[src/rtl/if_pkg.sv]
// ---------------------------------------------------------------------------
// if_pkg
// Shared definitions for the instruction-fetch prefetch queue.
//   WORD_WIDTH        width of instruction words and PCs
//   PC_STEP           distance between consecutive instruction addresses
//   RESET_PC_DEFAULT  default first fetch address after reset
//   fetch_entry_t     one queued instruction: {pc4, code}
//   next_pc()         sequential PC advance, modulo 2^32
// ---------------------------------------------------------------------------
package if_pkg;

    localparam int WORD_WIDTH = 32;

    localparam logic [WORD_WIDTH-1:0] PC_STEP = 32'd4;

    localparam logic [WORD_WIDTH-1:0] RESET_PC_DEFAULT = 32'h0000_0000;

    typedef struct packed {
        logic [WORD_WIDTH-1:0] pc4;
        logic [WORD_WIDTH-1:0] code;
    } fetch_entry_t;

    // Wraps naturally at the top of the address space (0xFFFF_FFFC -> 0x0).
    function automatic logic [WORD_WIDTH-1:0] next_pc(input logic [WORD_WIDTH-1:0] pc);
        return pc + PC_STEP;
    endfunction

endpackage

[src/rtl/prefetch_fifo.sv]
// ---------------------------------------------------------------------------
// prefetch_fifo
// Synchronous FIFO of fetch_entry_t holding returned instructions.
// Ports:
//   clk      rising-edge clock
//   reset    asynchronous, active-low reset
//   flush    empty the FIFO (wins over push and pop)
//   push     write push_data at the tail
//   push_data entry to write
//   pop      advance the head
//   full     count == DEPTH
//   empty    count == 0
//   count    number of valid entries (0..DEPTH)
//   head     entry at the head (meaningful only while !empty)
// DEPTH must be a power of two, at least 2.
// ---------------------------------------------------------------------------
module prefetch_fifo
    import if_pkg::*;
#(
    parameter int DEPTH = 4
) (
    input  logic                   clk,
    input  logic                   reset,
    input  logic                   flush,
    input  logic                   push,
    input  fetch_entry_t           push_data,
    input  logic                   pop,
    output logic                   full,
    output logic                   empty,
    output logic [$clog2(DEPTH):0] count,
    output fetch_entry_t           head
);

    localparam int AW = $clog2(DEPTH);
    localparam int CW = $clog2(DEPTH) + 1;

    logic [AW-1:0] wr_ptr_q, wr_ptr_d;
    logic [AW-1:0] rd_ptr_q, rd_ptr_d;
    logic [CW-1:0] count_q, count_d;
    fetch_entry_t  mem_q [DEPTH];

    logic do_push;
    logic do_pop;

    assign full  = (count_q == CW'(DEPTH));
    assign empty = (count_q == '0);
    assign count = count_q;
    assign head  = mem_q[rd_ptr_q];

    // A push into a full FIFO is only honoured when the head leaves in the
    // same cycle; a pop of an empty FIFO is ignored.
    assign do_push = push && (!full || pop);
    assign do_pop  = pop && !empty;

    always_comb begin
        wr_ptr_d = wr_ptr_q;
        rd_ptr_d = rd_ptr_q;
        count_d  = count_q;
        if (flush) begin
            wr_ptr_d = '0;
            rd_ptr_d = '0;
            count_d  = '0;
        end else begin
            if (do_push) begin
                wr_ptr_d = wr_ptr_q + AW'(1);
            end
            if (do_pop) begin
                rd_ptr_d = rd_ptr_q + AW'(1);
            end
            count_d = count_q + CW'(do_push) - CW'(do_pop);
        end
    end

    always_ff @(posedge clk or negedge reset) begin
        if (!reset) begin
            wr_ptr_q <= '0;
            rd_ptr_q <= '0;
            count_q  <= '0;
        end else begin
            wr_ptr_q <= wr_ptr_d;
            rd_ptr_q <= rd_ptr_d;
            count_q  <= count_d;
        end
    end

    always_ff @(posedge clk or negedge reset) begin
        if (!reset) begin
            for (int i = 0; i < DEPTH; i++) begin
                mem_q[i] <= '0;
            end
        end else if (!flush && do_push) begin
            mem_q[wr_ptr_q] <= push_data;
        end
    end

endmodule

[src/rtl/if_prefetch_queue.sv]
// ---------------------------------------------------------------------------
// if_prefetch_queue
// Instruction-fetch front end feeding the IF/ID register. Issues sequential
// fetch requests, buffers in-order responses tagged with PC+4, and hands them
// to ID under valid/ready. A redirect flushes the queue, restarts fetch at
// redirect_pc and discards every response still owed by the memory.
//
// Ports:
//   clk             rising-edge clock
//   reset           asynchronous, active-low reset
//   redirect_valid  flush and restart at redirect_pc
//   redirect_pc     new fetch address (word-aligned)
//   imem_req_valid  fetch request valid
//   imem_req_ready  memory accepts the request
//   imem_req_addr   fetch address
//   imem_rsp_valid  in-order instruction response, no backpressure
//   imem_rsp_data   instruction word
//   inst_valid      queue head valid
//   inst_ready      ID consumes the head
//   inst_code       head instruction
//   inst_pc4        head instruction address + 4
//
// Optional feature macro: IF_PREFETCH_BYPASS_EN
//   Defined   : a kept response arriving while the queue is empty is shown on
//               inst_* in the same cycle and skips the queue if consumed.
//   Undefined : inst_* come only from the queue head (one cycle latency).
// ---------------------------------------------------------------------------
module if_prefetch_queue
    import if_pkg::*;
#(
    parameter int          DEPTH        = 4,
    parameter int          MAX_INFLIGHT = 4,
    parameter logic [31:0] RESET_PC     = RESET_PC_DEFAULT
) (
    input  logic        clk,
    input  logic        reset,
    input  logic        redirect_valid,
    input  logic [31:0] redirect_pc,
    output logic        imem_req_valid,
    input  logic        imem_req_ready,
    output logic [31:0] imem_req_addr,
    input  logic        imem_rsp_valid,
    input  logic [31:0] imem_rsp_data,
    output logic        inst_valid,
    input  logic        inst_ready,
    output logic [31:0] inst_code,
    output logic [31:0] inst_pc4
);

    localparam int CW = $clog2(DEPTH) + 1;
    localparam int IW = $clog2(MAX_INFLIGHT) + 1;
    localparam int SW = ((CW > IW) ? CW : IW) + 1;

    logic [31:0]   fetch_pc_q, fetch_pc_d;
    logic [31:0]   rsp_pc_q, rsp_pc_d;
    logic [IW-1:0] inflight_q, inflight_d;
    logic [IW-1:0] drop_q, drop_d;
    logic          run_q;
    fetch_entry_t  last_q, last_d;

    logic          fifo_push;
    logic          fifo_pop;
    logic          fifo_full;
    logic          fifo_empty;
    logic [CW-1:0] fifo_count;
    fetch_entry_t  fifo_head;

    logic          req_fire;
    logic          rsp_keep;
    logic [SW-1:0] pending;
    logic          credit_ok;
    fetch_entry_t  rsp_entry;
    fetch_entry_t  out_entry;

    // Queue slots already promised: stored entries plus responses still owed
    // that will actually be kept (stale ones are excluded).
    assign pending   = SW'(fifo_count) + SW'(inflight_q) - SW'(drop_q);
    assign credit_ok = (inflight_q < IW'(MAX_INFLIGHT)) && (pending < SW'(DEPTH));

    // run_q keeps the request port quiet while reset is asserted; fetching
    // starts on the first clock after release.
    assign imem_req_valid = run_q && !redirect_valid && credit_ok;
    assign imem_req_addr  = fetch_pc_q;
    assign req_fire       = imem_req_valid && imem_req_ready;

    // A response is kept only when nothing stale is still outstanding and no
    // redirect is flushing this cycle.
    assign rsp_keep  = imem_rsp_valid && (drop_q == '0) && !redirect_valid;
    assign rsp_entry = '{pc4: next_pc(rsp_pc_q), code: imem_rsp_data};

    assign fifo_pop = !fifo_empty && inst_ready && !redirect_valid;

`ifdef IF_PREFETCH_BYPASS_EN
    logic bypass;

    // Empty queue: present the arriving word directly; it only enters the
    // queue if ID does not take it this cycle.
    assign bypass     = fifo_empty && rsp_keep;
    assign inst_valid = !fifo_empty || bypass;
    assign out_entry  = bypass ? rsp_entry : (fifo_empty ? last_q : fifo_head);
    assign fifo_push  = rsp_keep && !(bypass && inst_ready) && (!fifo_full || fifo_pop);
`else
    assign inst_valid = !fifo_empty;
    assign out_entry  = fifo_empty ? last_q : fifo_head;
    assign fifo_push  = rsp_keep && (!fifo_full || fifo_pop);
`endif

    assign inst_code = out_entry.code;
    assign inst_pc4  = out_entry.pc4;

    // Next-state for PCs and the outstanding/stale request counters. On a
    // redirect every request still owed (minus one answered this cycle) turns
    // stale; requests are blocked during redirect so none is added.
    always_comb begin
        fetch_pc_d = fetch_pc_q;
        rsp_pc_d   = rsp_pc_q;
        inflight_d = inflight_q + IW'(req_fire) - IW'(imem_rsp_valid);
        drop_d     = drop_q;
        last_d     = last_q;

        if (redirect_valid) begin
            fetch_pc_d = redirect_pc;
            rsp_pc_d   = redirect_pc;
            drop_d     = inflight_q - IW'(imem_rsp_valid) + IW'(req_fire);
        end else begin
            if (req_fire) begin
                fetch_pc_d = next_pc(fetch_pc_q);
            end
            if (rsp_keep) begin
                rsp_pc_d = next_pc(rsp_pc_q);
            end
            if (imem_rsp_valid && (drop_q != '0)) begin
                drop_d = drop_q - IW'(1);
            end
        end

        // inst_code/inst_pc4 keep showing the last presented entry while the
        // queue is empty.
        if (inst_valid) begin
            last_d = out_entry;
        end
    end

    always_ff @(posedge clk or negedge reset) begin
        if (!reset) begin
            fetch_pc_q <= RESET_PC;
            rsp_pc_q   <= RESET_PC;
            inflight_q <= '0;
            drop_q     <= '0;
            run_q      <= 1'b0;
            last_q     <= '0;
        end else begin
            fetch_pc_q <= fetch_pc_d;
            rsp_pc_q   <= rsp_pc_d;
            inflight_q <= inflight_d;
            drop_q     <= drop_d;
            run_q      <= 1'b1;
            last_q     <= last_d;
        end
    end

    prefetch_fifo #(
        .DEPTH(DEPTH)
    ) u_fifo (
        .clk      (clk),
        .reset    (reset),
        .flush    (redirect_valid),
        .push     (fifo_push),
        .push_data(rsp_entry),
        .pop      (fifo_pop),
        .full     (fifo_full),
        .empty    (fifo_empty),
        .count    (fifo_count),
        .head     (fifo_head)
    );

endmodule

[config.mk]
export PLATFORM = asap7
export DESIGN_NAME = if_prefetch_queue
export DESIGN_NICKNAME = d
export VERILOG_FILES = /design/src/rtl/if_pkg.sv /design/src/rtl/prefetch_fifo.sv /design/src/rtl/if_prefetch_queue.sv
export SDC_FILE = /design/constraint.sdc
export NUM_CORES = 1
export LEC_CHECK = 0
export ABC_AREA = 1
export BUFFER_PORTS_ARGS = -buffer_cell BUFx2_ASAP7_75t_R
export CAP_MARGIN = 20
export CORE_MARGIN = 1
export CORE_UTILIZATION = 44
export CORNER = BC
export DETAILED_ROUTE_END_ITERATION = 8
export GPL_ROUTABILITY_DRIVEN = 0
export GPL_TIMING_DRIVEN = 0
export PLACE_DENSITY_LB_ADDON = 0.25
export SLEW_MARGIN = 20
export SYNTH_ARGS = -nofsm -noshare
export SYNTH_HDL_FRONTEND = slang
export SYNTH_SLANG_ARGS = --single-unit
export TNS_END_PERCENT = 100
[constraint.sdc]
# times in ps, capacitances in fF
create_clock -name clk -period 370 [get_ports clk]
set_input_delay 74 -clock clk [delete_from_list [all_inputs] [get_ports clk]]
set_output_delay 74 -clock clk [all_outputs]
set_load 0.5 [all_outputs]
Word-level counts from Yosys, hierarchy flattened
Cells that the tools add are included.
Word-level totals
  output and inout bits: 98
  logic and storage cells: 83
  bits in registers: 398
  input port bits: 70
Operators by class
  eq/ne operators: 1
  add/sub/neg operators: 13
  $lt $le $gt $ge: 5
  reduce and logical (&&, ||, !) cells: 26
  muxes and demuxes: 18
  bitwise operators: 2
Operator list (number)
  $bwmux 256: 1
  $mux 64: 4
  $bmux 64 s2: 1
  $demux 64 s2: 1
  $mux 32: 4
  $add 32x3->32 const B: 2
  $logic_and 1x1->1: 14
  $reduce_bool 2->1: 5
  $add 3x1->3: 3
  $mux 3: 3
  $sub 3x1->3: 3
  $mux 2: 4
  $ge 3x3->1 const B: 2
  $logic_not 3->1: 2
  $not 2->3: 2
  $add 2x1->2 const B: 2
  $add 3x3->4: 1
  $lt 4x3->1 const B: 1
  $sub 4x3->4: 1
  $eq 3x3->1 const B: 1
  $logic_not 1->1: 3
  $lt 3x1->1 const B: 1
  $lt 3x3->1 const B: 1
  $reduce_bool 3->1: 1
  2 further kinds: 2

Depth between registers and ports, before layout
Gate-level depths: netlist of the first run.
  depth after elaboration: 10
  gate-level depth with buffers: 13

By module
From an unflattened synthesis of the first run, not the netlist that was laid out.
Second synthesis, totals
  cell total of the unflattened synthesis: 2432
  area, all modules: 341.930 sq um
By module, submodules not included
  prefetch_fifo: cells each 1601, seq. area each 99.698 sq um, area an instance 226.427 sq um, times used 1
  if_prefetch_queue: cells each 831, seq. area each 50.418 sq um, area an instance 115.503 sq um, times used 1

Worst setup path before layout of the first run
Ideal clock, no wire load.
  path kind: reg-to-reg
  start point: register drop_q[1]
  end point: register drop_q[2]
  clock period less this slack: 354.1 ps
  cell stages (with the launch flop): 14
  slack: 15.9 ps
  data required time: 355.1 ps
  path buffers: 0
  arrival: 339.2 ps
  library setup time: 14.9 ps
  cells stage by stage: DFFASRHQNx1 -> INVx1 -> FAx1 -> OA22x2 -> FAx1 -> XOR2x2 -> AND5x1 -> NAND2x1 -> XOR2x2 -> NOR2x1 -> FAx1 -> XOR2x2 -> XOR2x2 -> AO22x1
On the way
  cells in the longest elaborated chain, start to end: 7
  elaborated cells between the ends (all ways): 12
  those cells by class: add/sub: 3; order compare: 1; mux: 2; reduce/logical: 6
RTL lines
  start, declared: line if_prefetch_queue.sv:57  | logic [IW-1:0] drop_q, drop_d;
  start signal, assigned: line if_prefetch_queue.sv:156  | drop_q <= drop_d;
  $sub 4x3->4: line if_prefetch_queue.sv:77  | assign pending = SW'(fifo_count) + SW'(inflight_q) - SW'(drop_q);
  $lt 4x3->1: line if_prefetch_queue.sv:78  | assign credit_ok = (inflight_q < IW'(MAX_INFLIGHT)) && (pending < SW'(DEPTH));
  $logic_and 1x1->1: line if_prefetch_queue.sv:78
  $logic_and 1x1->1: line if_prefetch_queue.sv:82  | assign imem_req_valid = run_q && !redirect_valid && credit_ok;
  via imem_req_valid: line if_prefetch_queue.sv:39  | output logic imem_req_valid,
  $logic_and 1x1->1: line if_prefetch_queue.sv:84  | assign req_fire = imem_req_valid && imem_req_ready;
  $add 3x1->3: line if_prefetch_queue.sv:124  | drop_d = inflight_q - IW'(imem_rsp_valid) + IW'(req_fire);
  $mux 3: line if_prefetch_queue.sv:121  | if (redirect_valid) begin
The timed path passes the listed nets, and every way through them passes these cells. The select of a mux whose other input is x is not followed.
A chain may end at the register's enable or synchronous reset.

Worst setup path in the final report of the first run
  start point: register u_fifo.count_q[1] (netlist: u_fifo.count[1])
  end point: output inst_code[31]
On the way
  cells in the longest elaborated chain, start to end: 2
RTL lines
  start, declared: line prefetch_fifo.sv:39  | logic [CW-1:0] count_q, count_d;
  start signal, assigned: line prefetch_fifo.sv:82  | count_q <= count_d;
  $logic_not 3->1: line prefetch_fifo.sv:46  | assign empty = (count_q == '0);
  $mux 64: line if_prefetch_queue.sv:104  | assign out_entry = fifo_empty ? last_q : fifo_head;
  end, declared: line if_prefetch_queue.sv:46  | output logic [31:0] inst_code,
No other way between the ends.

==> results of run 1 <==
[metal layers]
metal  routed length, microns  vias to the layer above  track usage
M3                       3540                     1430        0.228
M7                          0                        -            0
M5                        166                        0       0.0155
M2                       2490                    11800        0.259
M6                          0                        0            0
M1                          -                     7418            -
M4                        826                      110       0.0261
[cell usage after synthesis (2+ instances only)]
cell / number
XNOR2x2: 2
AO21x1: 510
BUFx4: 3
NAND2x1: 43
AOI21x1: 76
OAI21x1: 140
BUFx2: 131
OR5x1: 2
XOR2x2: 39
AO22x1: 3
AND2x2: 66
OA21x2: 63
AND3x1: 31
BUFx3: 4
FAx1: 5
NAND2x2: 2
OR4x1: 6
DFFASRHQNx1: 396
NAND3x2: 2
NOR2x2: 4
NOR2x1: 281
AND4x1: 3
INVx1: 117
INVx2: 2
AOI22x1: 4
AO221x1: 28
OR2x2: 5
[cells by family after synthesis]
logic type | synth area share
buffers and inverters | 0.0530
adders and majority gates | 0.00345
AOI/OAI and AO/OA | 0.276
other | 0.000148
and+or+nand+nor | 0.138
xor gates and xnor gates | 0.0223
DFF | 0.508
[path summary, 6_finish.rpt]
kind                                           startpoint                          end  slack [ps]  depth (start not counted)
worst max-delay path            u_fifo.count[1]$_DFF_PN0_                inst_code[31]           1                          7
worst min register to register     last_q[23]$_DFFE_PN0N_       last_q[23]$_DFFE_PN0N_          40                          1
worst max register to register      drop_q[1]$_DFFE_PN0P_        drop_q[2]$_DFFE_PN0P_          16                         13
max in group asynchronous                           reset      rsp_pc_q[6]$_DFFE_PN0P_         145                          5
min in group asynchronous                           reset  u_fifo.mem_q[9]$_DFFE_PN0P_          15                          2
worst min-delay path                       redirect_pc[0]      rsp_pc_q[0]$_DFFE_PN0P_          14                          2
[stage by stage]
stage	std cells	instance area, sq um	setup slack [ps]	total power [W]
CTS	2823	343	0.0875	0.00723
global placement	2777	332	-253	0.00603
floorplan	2373	313	15.9	0.00516
finish	2825	343	1.40	0.00721
global route	2825	343	-4.18	0.00747
detailed placement	2781	333	-1.92	0.00603
[state kept, by name, indices dropped and copies added, names as in the netlist]
name and cells:
u_fifo.count 3, inflight_q 3, imem_req_addr 31, drop_q 3
u_fifo.mem_q 256, last_q 64, u_fifo.wr_ptr_q 2, rsp_pc_q 31
u_fifo.rd_ptr_q 2, run_q 1
[timing repair]
action | CTS | global route
resized for setup | 12 | 5
setup endpoints to repair | 66 | 42
pin swaps | 1 | 1
hold endpoints to repair | 2 | 0
setup buffers | 2 | 1
hold buffers | 1 | 0
[worst register-to-register path, delay by kind of cell, from the launching register on]
family                     cells  stage delay [ps]
and+or+nand+nor                3               55
DFF                            1               45
buffers and inverters          1               13
AOI/OAI and AO/OA              2               41
adders and majority gates      3               76
xor gates and xnor gates       4              113
[final cells by class]
cell class	instances	area [sq um]	area share
clock inverter	7	0.816	0.00238
tie	397	17.4	0.0506
multi-input combinational	1321	130	0.378
timing repair buffer	175	14.1	0.0412
sequential	396	150	0.437
inverter	120	5.32	0.0155
clock buffer	32	8.06	0.0235
tap	238	6.94	0.0202
buffer	139	10.6	0.0309
[power breakdown]
part           switching [W]  total (W)  leakage [nW]  internal [W]
Combinational        0.00182    0.00346           110       0.00164
Clock               0.000579    0.00119          8.32      0.000615
Sequential          0.000364    0.00256          48.0       0.00220
==> metrics.md, run 1 <==
| Metric | Value |
|---|---|
| Actual slew at the worst max-slew pin | `307 ps` |
| Clock Sinks | `396` |
| Detail Placement HPWL | `5.15 mm` |
| Critical path class | `register to output port` |
| Chip Width | `27.9 microns` |
| Crit path capture type | `output port` |
| Vias in the first global route | `19100` |
| Startpoint types | `register` |
| Outcome | `finished, final reports clean` |
| Pwr dens | `21000 nW/um^2` |
| Fill cell count | `3442` |
| Area growth syn-to-layout | `16.2%` |
| Main synth FF type | `DFFASRHQNx1` |
| Post-synth top area cell | `DFFASRHQNx1` |
| CP delay by family, top | `buffers and inverters` |
| Final wirelength | `7.03 mm` |
| FF+latch count, synth | `396` |
| Ranking of synthesized cells by area | `DFFASRHQNx1 51%, AO21x1 15%, NOR2x1 8.3%` |
| CTS Buffer Depth | `3` |
| RSZ-0062 raised after global routing | `yes` |
| H-tree depth | `1` |
| Fin Hold WS | `14.2 ps` |
| Leakage power | `166 nW` |
| Post-synthesis instance total | `1977` |
| Max-slew violations | `0` |
| Worst path slowest cell | `DFFASRHQNx1` |
| Initial DRT Pass Iterations | `4` |
| Die H | `27.9 microns` |
| Vias | `20800` |
| Ys Warns | `1` |
| Final setup viols | `0` |
| Initial DRC Count | `448` |
| Die ar. | `779 sq um` |
| Hold WC Path Type | `input pin to register` |
| Cell repeated most along the worst path | `BUFx3` |
| Crit path max fanout | `10` |
| I/O Pins | `168` |
| Yosys top cell area share | `0.508` |
| Layout cell share with drive strength beyond 1 | `0.211` |
| Most common cell after layout, fill and taps aside | `AO21x1` |
| Slew HR | `0.0410` |
| Post-Syn Area per Cell | `0.149 sq um` |
| Skew-Pair Late Insertion Delay | `75 ps` |
| Core Area | `663 sq um` |
| Cell Area, Synth | `296 sq um` |
| Total GRT Usage | `0.108` |
| Residual DRC | `0` |
| Row count | `95` |
| Largest net degree at the start of global routing | `100` |
| Setup TNS | `0 ps` |
| Port Buffers | `166` |
| Ys async rst share | `1.00` |
| Synth unique cells | `36` |
| ANT nets after route | `0` |
| First-pass GRT wire length | `10.7 mm` |
| CP max stage delay | `53 ps` |
| GRT Residual Overflow | `0` |
| Nets | `2647` |
| CTS tree | `done` |
| Most frequent cells in the layout | `510 x AO21x1, 397 x TIEHIx1, 396 x DFFASRHQNx1` |
| Clock period minus worst slack | `369 ps` |
| Drt via density | `7.37` |
| CP Data Required Time | `296 ps` |
| Initial Util | `0.445` |
| CP arrival | `295 ps` |
| Clock-pin slew on the worst setup and hold paths | `15 ps` |
| Sequential fraction of the synthesis area | `0.508` |
| Crit path cell chain | `AND3x1, BUFx3, INVx2, BUFx3, BUFx3, OAI21x1, BUFx2` |
| Max Clk Rate | `2710 MHz` |
| Crit path buffers/inverters | `5` |
| Worst VDD drop | `6.72 mV` |
| Clock Skews | `11.1 ps` |
| Diode count | `0` |
| Final Hold Viols | `0` |
| Root Driver | `BUFx8` |
| Final core utilization | `0.517` |
| Per-cell routed wire length | `2.49 microns` |
| CTS Buf Count | `22` |
| Final period util | `0.996` |
| Max_cap viols | `0` |
Power figures use the tool's default switching activity.
==> inputs of run 2 (changes only) <==
Settings changed: CORE_UTILIZATION 44 to 60.
==> run 2 against run 1 <==
Net effect:
- via count grew 0.18%
- wire length shrank 6.2%
- die area shrank 25%
- design area shrank 0.96%
- power shrank 1.4%
- critical endpoint is now imem_req_valid
- largest power group unchanged
==> metrics.md, run 2 (synthesis results as in run 1) <==
| Metric | Value |
|---|---|
| Layout cell share with drive strength beyond 1 | `0.210 (-0.00114)` |
| R2R Setup Slk | `15 ps (-2 ps)` |
| Clock Skews | `6.62 ps (-4.44 ps)` |
| Most flop-heavy register | `u_fifo.mem_q` |
| Place WS | `-3.33 ps (-1.40 ps)` |
| CTS tree | `done` |
| WL M4 | `859 microns (+4.0%)` |
| Die ar. | `585 sq um (-25%)` |
| RSZ-0062 raised after global routing | `yes` |
| Outcome | `finished, final reports clean` |
| Chip Width | `24.2 microns (-13%)` |
| Max Clk Rate | `2790 MHz (+2.8%)` |
| ANT nets after route | `0 (unchanged)` |
| Startpoint types | `register` |
| Residual DRC | `0 (unchanged)` |
| Biggest regs | `u_fifo.mem_q: 256 flops, last_q: 64 flops` |
| Reg2Reg Capture Point | `drop_q[2]$_DFFE_PN0P_` |
| Nets | `2645 (-0.076%)` |
| Critical path class | `register to output port` |
| Worst VDD drop | `8.03 mV (+19%)` |
| Setup WS post-layout | `11.5 ps (+10.1 ps)` |
| Layout Cells excl Fill | `2744 (-2.9%)` |
| Max reg flops | `256 (unchanged)` |
| Worst R2R Start | `inflight_q[1]$_DFF_PN0_` |
| Final period util | `0.969 (-0.0274)` |
| Max-slew violations | `0 (unchanged)` |
| Top routing layer in use | `M5` |
| CP arrival | `284 ps (-10 ps)` |
| Die H | `24.2 microns (-13%)` |
| Root Driver | `BUFx8` |
| Wire length on M2 | `2.09 mm (-16%)` |
| First-pass GRT wire length | `10.3 mm (-4.4%)` |
| Max_cap viols | `0 (unchanged)` |
| Initial Util | `0.610 (+0.165)` |
| Pwr dens | `20900 nW/um^2 (-0.42%)` |
| Vias | `20800 (+0.18%)` |
| Crit path capture type | `output port` |
| Detail Placement HPWL | `4.91 mm (-4.5%)` |
| Crit path max fanout | `3 (-7)` |
| Per-cell routed wire length | `2.40 microns (-3.5%)` |
| M3 WL | `3.48 mm (-1.6%)` |
| GRT Residual Overflow | `0 (unchanged)` |
| Most frequent cells in the layout | `510 x AO21x1, 397 x TIEHIx1, 396 x DFFASRHQNx1` |
| Final setup viols | `0 (unchanged)` |
| Core Area | `484 sq um (-27%)` |
| I/O Pins | `168 (unchanged)` |
| Actual slew at the worst max-slew pin | `275 ps (-31.7 ps)` |
| Slew HR | `0.140 (+0.0990)` |
| Total GRT Usage | `0.135 (+0.0267)` |
| Row count | `81 (-15%)` |
| Final wirelength | `6.59 mm (-6.2%)` |
| Initial DRC Count | `583 (+30%)` |
| Critical Path Start | `inflight_q[1]$_DFF_PN0_` |
| Largest net degree at the start of global routing | `106 (+6.0%)` |
| Clock-pin slew on the worst setup and hold paths | `18 ps (+2 ps)` |
| Hold_buf cts | `0 (-1)` |
| Most common cell after layout, fill and taps aside | `AO21x1` |
| Port Buffers | `166 (unchanged)` |
| Reg2Reg Depth | `12 (-1)` |
| Placed instance area | `331 sq um (-0.66%)` |
| Area growth syn-to-layout | `15.1%` |
| Leakage power | `165 nW (-0.51%)` |
| Clock period minus worst slack | `358 ps (-10.1 ps)` |
| Clock Sinks | `396 (unchanged)` |
| Vias in the first global route | `19300 (+0.97%)` |
| H-tree depth | `1 (unchanged)` |
| CTS Buffer Depth | `3 (unchanged)` |
| Setup TNS | `0 ps (unchanged)` |
| Placed insts | `2705 (-2.7%)` |
| Worst Setup EP | `imem_req_valid` |
| Final instance area | `340 sq um (-0.96%)` |
| CTS Buf Count | `21 (-4.5%)` |
| Diode count | `0 (unchanged)` |
| Drt via density | `7.60 (+3.1%)` |
| Final Hold Viols | `0 (unchanged)` |
| Hold WC Path Type | `input pin to asynchronous set/reset pin` |
| CP Data Required Time | `296 ps (about the same)` |
| Skew-Pair Late Insertion Delay | `70 ps (-5 ps)` |
| Initial DRT Pass Iterations | `6 (+2)` |
[run 2: cell types whose count changed in the layout (fill, tap and decap cells not counted)]
cell,change
BUFx12,+2
BUFx16f,-3
BUFx3,+1
BUFx4f,-2
BUFx6f,-1
BUFx8,-2
CKINVDCx10,+1
CKINVDCx6p67,-1
INVx1,-1
INVx4,+1
[run 2: worst min-delay path by stage]
stage / slack [ps] / end / from / cells past startpoint
2_1_floorplan: 39 / last_q[52]$_DFFE_PN0N_ / last_q[52]$_DFFE_PN0N_ / 1
3_3_place_gp: 40 / last_q[0]$_DFFE_PN0N_ / last_q[0]$_DFFE_PN0N_ / 1
3_5_place_dp: 40 / last_q[24]$_DFFE_PN0N_ / last_q[24]$_DFFE_PN0N_ / 1
4_1_cts: 6 / last_q[7]$_DFFE_PN0N_ / reset / 1
5_1_grt: 2 / last_q[7]$_DFFE_PN0N_ / reset / 1
6_report: 2 / last_q[7]$_DFFE_PN0N_ / reset / 1
[run 2: worst max-delay path: stages, from the launching register on]
cell and delay (ps):
DFFASRHQNx1 53, FAx1 45, OA22x2 25, FAx1 16
XOR2x2 29, AND5x2 29, BUFx2 16
[run 2: what timing repair did]
item	4_1_cts	5_1_grt
pin swaps	0	1
endpoints found under the setup margin	65	54
resized for setup	7	4
setup buffers	0	5
cloned	0	0
[run 2: per-layer routing]
| metal | vias up | GRT usage |
|---|---|---|
| M1 | 7411 | - |
| M2 | 11600 | 0.316 |
| M3 | 1650 | 0.295 |
| M4 | 143 | 0.0268 |
| M5 | 0 | 0.0197 |
| M6 | 0 | 0 |
| M7 | - | 0 |
[run 2: stage by stage]
step / util / total power [W] / hold WS [ps]
floorplan: - / 0.00516 / 39.2
global placement: 0.681 / 0.00596 / 40.1
detailed placement: 0.684 / 0.00598 / 40.5
CTS: 0.701 / 0.00710 / 5.65
global route: 0.702 / 0.00734 / 2.46
finish: 0.702 / 0.00711 / 2.22
[run 2: power by group]
part	internal, W	switching, W	leakage [nW]	total (W)
Sequential	0.00219	0.000371	48.0	0.00256
Clock	0.000572	0.000564	7.81	0.00114
Combinational	0.00163	0.00178	110	0.00341
[run 2: cell type report]
| type | instances | area (sq um) |
|---|---|---|
| clock inverter | 7 | 0.831 |
| sequential | 396 | 150 |
| multi-input combinational | 1321 | 130 |
| inverter | 120 | 5.35 |
| timing repair buffer | 175 | 13.9 |
| tie | 397 | 17.4 |
| fill | 2434 | 144 |
| clock buffer | 28 | 7.39 |
| buffer | 138 | 10.4 |
| tap | 162 | 4.72 |
==> inputs of run 3 (changes only) <==
Settings changed: ABC_AREA 1 to default.
==> run 3 against run 2 <==
Net effect:
- the run now ends with setup timing unresolved
- via count rose by 7.2%
- synthesized cell count rose by 6.7%
- largest power group unchanged
- largest cell class unchanged
- final cell count rose by 5.2%
- power fell by 2.7%
- critical path type unchanged
- die area rose by 5.2%
==> metrics.md, run 3 <==
| Metric | Value |
|---|---|
| Outcome | `complete, but fails checks` |
| Violated checks | `setup timing` |
| Crit path max fanout | `3 (unchanged)` |
| Max Clk Rate | `2630 MHz (-5.6%)` |
| Total power | `0.00692 W (-2.7%)` |
| CP Data Required Time | `296 ps (about the same)` |
| Crit path capture type | `output port` |
| Clock period minus worst slack | `380 ps (+21.3 ps)` |
| Main combinational cell family by area after synthesis | `compound AO/OA/AOI/OAI gates` |
| Main synth FF type | `DFFASRHQNx1` |
| Area growth syn-to-layout | `14.6%` |
| Biggest regs | `u_fifo.mem_q: 256 flops, last_q: 64 flops` |
| Yosys top cell area share | `0.481 (-0.0271)` |
| Row count | `84 (+3.7%)` |
| I/O Pins | `168 (unchanged)` |
| ANT nets after route | `0 (unchanged)` |
| Residual DRC | `0 (unchanged)` |
| Layout Cells excl Fill | `2888 (+5.2%)` |
| FF+latch count, synth | `396 (unchanged)` |
| Largest net degree at the start of global routing | `96 (-9.4%)` |
| Critical path class | `register to output port` |
| CTS Buf Count | `21 (unchanged)` |
| Most flop-heavy register | `u_fifo.mem_q` |
| Drt via density | `7.74 (+1.9%)` |
| Most frequent cell after synthesis | `DFFASRHQNx1` |
| Root Driver | `BUFx8` |
| Vias | `22400 (+7.2%)` |
| Worst VDD drop | `6.52 mV (-19%)` |
| Final period util | `1.03 (+0.0576)` |
| Initial Util | `0.605 (-0.00482)` |
| Nets | `2782 (+5.2%)` |
| CP arrival | `306 ps (+21 ps)` |
| Total GRT Usage | `0.138 (+0.00330)` |
| Final Hold Viols | `0 (unchanged)` |
| First-pass GRT wire length | `11.0 mm (+7.1%)` |
| Hold_buf cts | `0 (unchanged)` |
| Max_cap viols | `0 (unchanged)` |
| Setup TNS | `-9.78 ps (-9.78 ps)` |
| XOR/XNOR Fraction of Synth Area | `0.0252 (+0.00292)` |
| Max reg flops | `256 (unchanged)` |
| Diode count | `0 (unchanged)` |
| Most frequent cells in the layout | `397 x TIEHIx1, 396 x DFFASRHQNx1, 322 x AO21x1` |
| CTS Buffer Depth | `3 (unchanged)` |
| RSZ-0062 raised after global routing | `yes` |
| Post-synthesis instance total | `2109 (+6.7%)` |
| Simple-gate portion of the synthesized area | `0.165 (+0.0274)` |
| Final setup viols | `1 (+1)` |
| Max-slew violations | `0 (unchanged)` |
| Startpoint types | `register` |
| Clock Skews | `8.51 ps (+1.89 ps)` |
| Compound-Gate Fraction of Synth Area | `0.256 (-0.0194)` |
| Clock-pin slew on the worst setup and hold paths | `15 ps (-3 ps)` |
| GRT Residual Overflow | `0 (unchanged)` |
| Clock Sinks | `396 (unchanged)` |
| Layout cell share with drive strength beyond 1 | `0.310 (+0.100)` |
| Skew-Pair Late Insertion Delay | `72 ps (+2 ps)` |
| Port Buffers | `165 (-0.60%)` |
| Setup WS post-layout | `-9.78 ps (-21.3 ps)` |
| Synth unique cells | `40 (+11%)` |
| Vias in the first global route | `20200 (+4.9%)` |
| CTS tree | `done` |
| Hold WC Path Type | `input pin to asynchronous set/reset pin` |
| Cell Area, Synth | `312 sq um (+5.6%)` |
| Die H | `24.8 microns (+2.6%)` |
| Die ar. | `616 sq um (+5.2%)` |
| Actual slew at the worst max-slew pin | `290 ps (+14.4 ps)` |
| Ys Warns | `1 (unchanged)` |
| Sequential fraction of the synthesis area | `0.481 (-0.0271)` |
| Final wirelength | `7.15 mm (+8.6%)` |
| Adder and majority cell fraction of the synthesized area | `0.00327 (-0.000185)` |
| Post-Syn Area per Cell | `0.148 sq um (-0.97%)` |
| Most common cell after layout, fill and taps aside | `TIEHIx1` |
| Chip Width | `24.8 microns (+2.6%)` |
| Core Area | `516 sq um (+6.5%)` |
| H-tree depth | `1 (unchanged)` |
| Leakage power | `190 nW (+15%)` |
| Ys async rst share | `1.00 (unchanged)` |
| Per-cell routed wire length | `2.48 microns (+3.2%)` |
| Post-synth top area cell | `DFFASRHQNx1` |
| Commonest cells in the netlist | `396 x DFFASRHQNx1, 322 x AO21x1, 203 x INVx1` |
| Initial DRC Count | `586 (+0.51%)` |
| Pwr dens | `19300 nW/um^2 (-7.6%)` |
| Slew HR | `0.0952 (-0.0449)` |
| Detail Placement HPWL | `5.31 mm (+8.1%)` |
| Placed insts | `2842 (+5.1%)` |
| Ranking of synthesized cells by area | `DFFASRHQNx1 48%, AO21x1 9.0%, NOR2x1 5.4%` |
| Initial DRT Pass Iterations | `4 (-2)` |
-- run 3: logic make-up after synthesis --
family	Yosys count
simple gates	570
xor+xnor	49
flops	396
compound gates	723
other cells	1
fa+ha+maj	5
buf+inv	365
-- run 3: repair_timing --
action                                  CTS  global route
resized for setup                         5             6
endpoints found under the setup margin   45            49
pin swaps                                 2             0
setup buffers                             9             2
-- run 3: per-stage QoR --
step	util	setup WS, ps	hold WS [ps]	cell area, sq um
floorplan	-	2.18	40.0	330
global placement	0.672	-222	40.9	347
detailed placement	0.675	-19.7	41.3	348
CTS	0.694	-14.8	8.75	358
global route	0.694	-16.4	3.89	358
finish	0.694	-9.78	6.16	358
-- run 3: cell type report --
type | count | area [sq um]
fillers | 2562 | 158
tie cells | 397 | 17.4
clock buffers | 30 | 8.00
clock inverters | 6 | 0.744
well taps | 168 | 4.90
repair buffers | 180 | 14.4
multi-input cells | 1347 | 141
plain buffers | 161 | 12.9
flip-flops and latches | 396 | 150
inverters | 203 | 8.89
-- run 3: worst max-delay path, stage by stage (launching register included) --
cell	delay [ps]
DFFASRHQNx1	53
FAx1	50
AO21x1	22
AO21x1	18
FAx1	23
XOR2x2	32
AND4x1	23
BUFx3	13
-- run 3: per-layer routing --
| metal | routed length [microns] | vias up | track usage |
|---|---|---|---|
| M3 | 3740 | 1887 | 0.302 |
| M5 | 123 | 0 | 0.0177 |
| M7 | 0 | - | 0 |
| M1 | - | 7888 | - |
| M6 | 0 | 0 | 0 |
| M2 | 2320 | 12400 | 0.327 |
| M4 | 974 | 145 | 0.0255 |
-- run 3: final timing paths --
kind                                            from                             to  slack, ps  cells after the start
min in group clk                      redirect_pc[5]        rsp_pc_q[5]$_DFFE_PN0P_         17                      3
setup reg to reg           u_fifo.count[1]$_DFF_PN0_  imem_req_addr[11]$_DFFE_PN0P_          3                     12
setup / recovery           u_fifo.count[1]$_DFF_PN0_                 imem_req_valid        -10                      7
hold reg to reg               last_q[28]$_DFFE_PN0N_         last_q[28]$_DFFE_PN0N_         41                      1
max in group asynchronous                      reset   imem_req_addr[6]$_DFFE_PN0P_        163                      3
hold / removal                                 reset          last_q[7]$_DFFE_PN0N_          6                      1
-- run 3: power by group --
group	internal, W	switching (W)	total, W
Clock	0.000617	0.000565	0.00118
Combinational	0.00168	0.00174	0.00343
Sequential	0.00198	0.000332	0.00231
Total	0.00428	0.00264	0.00692
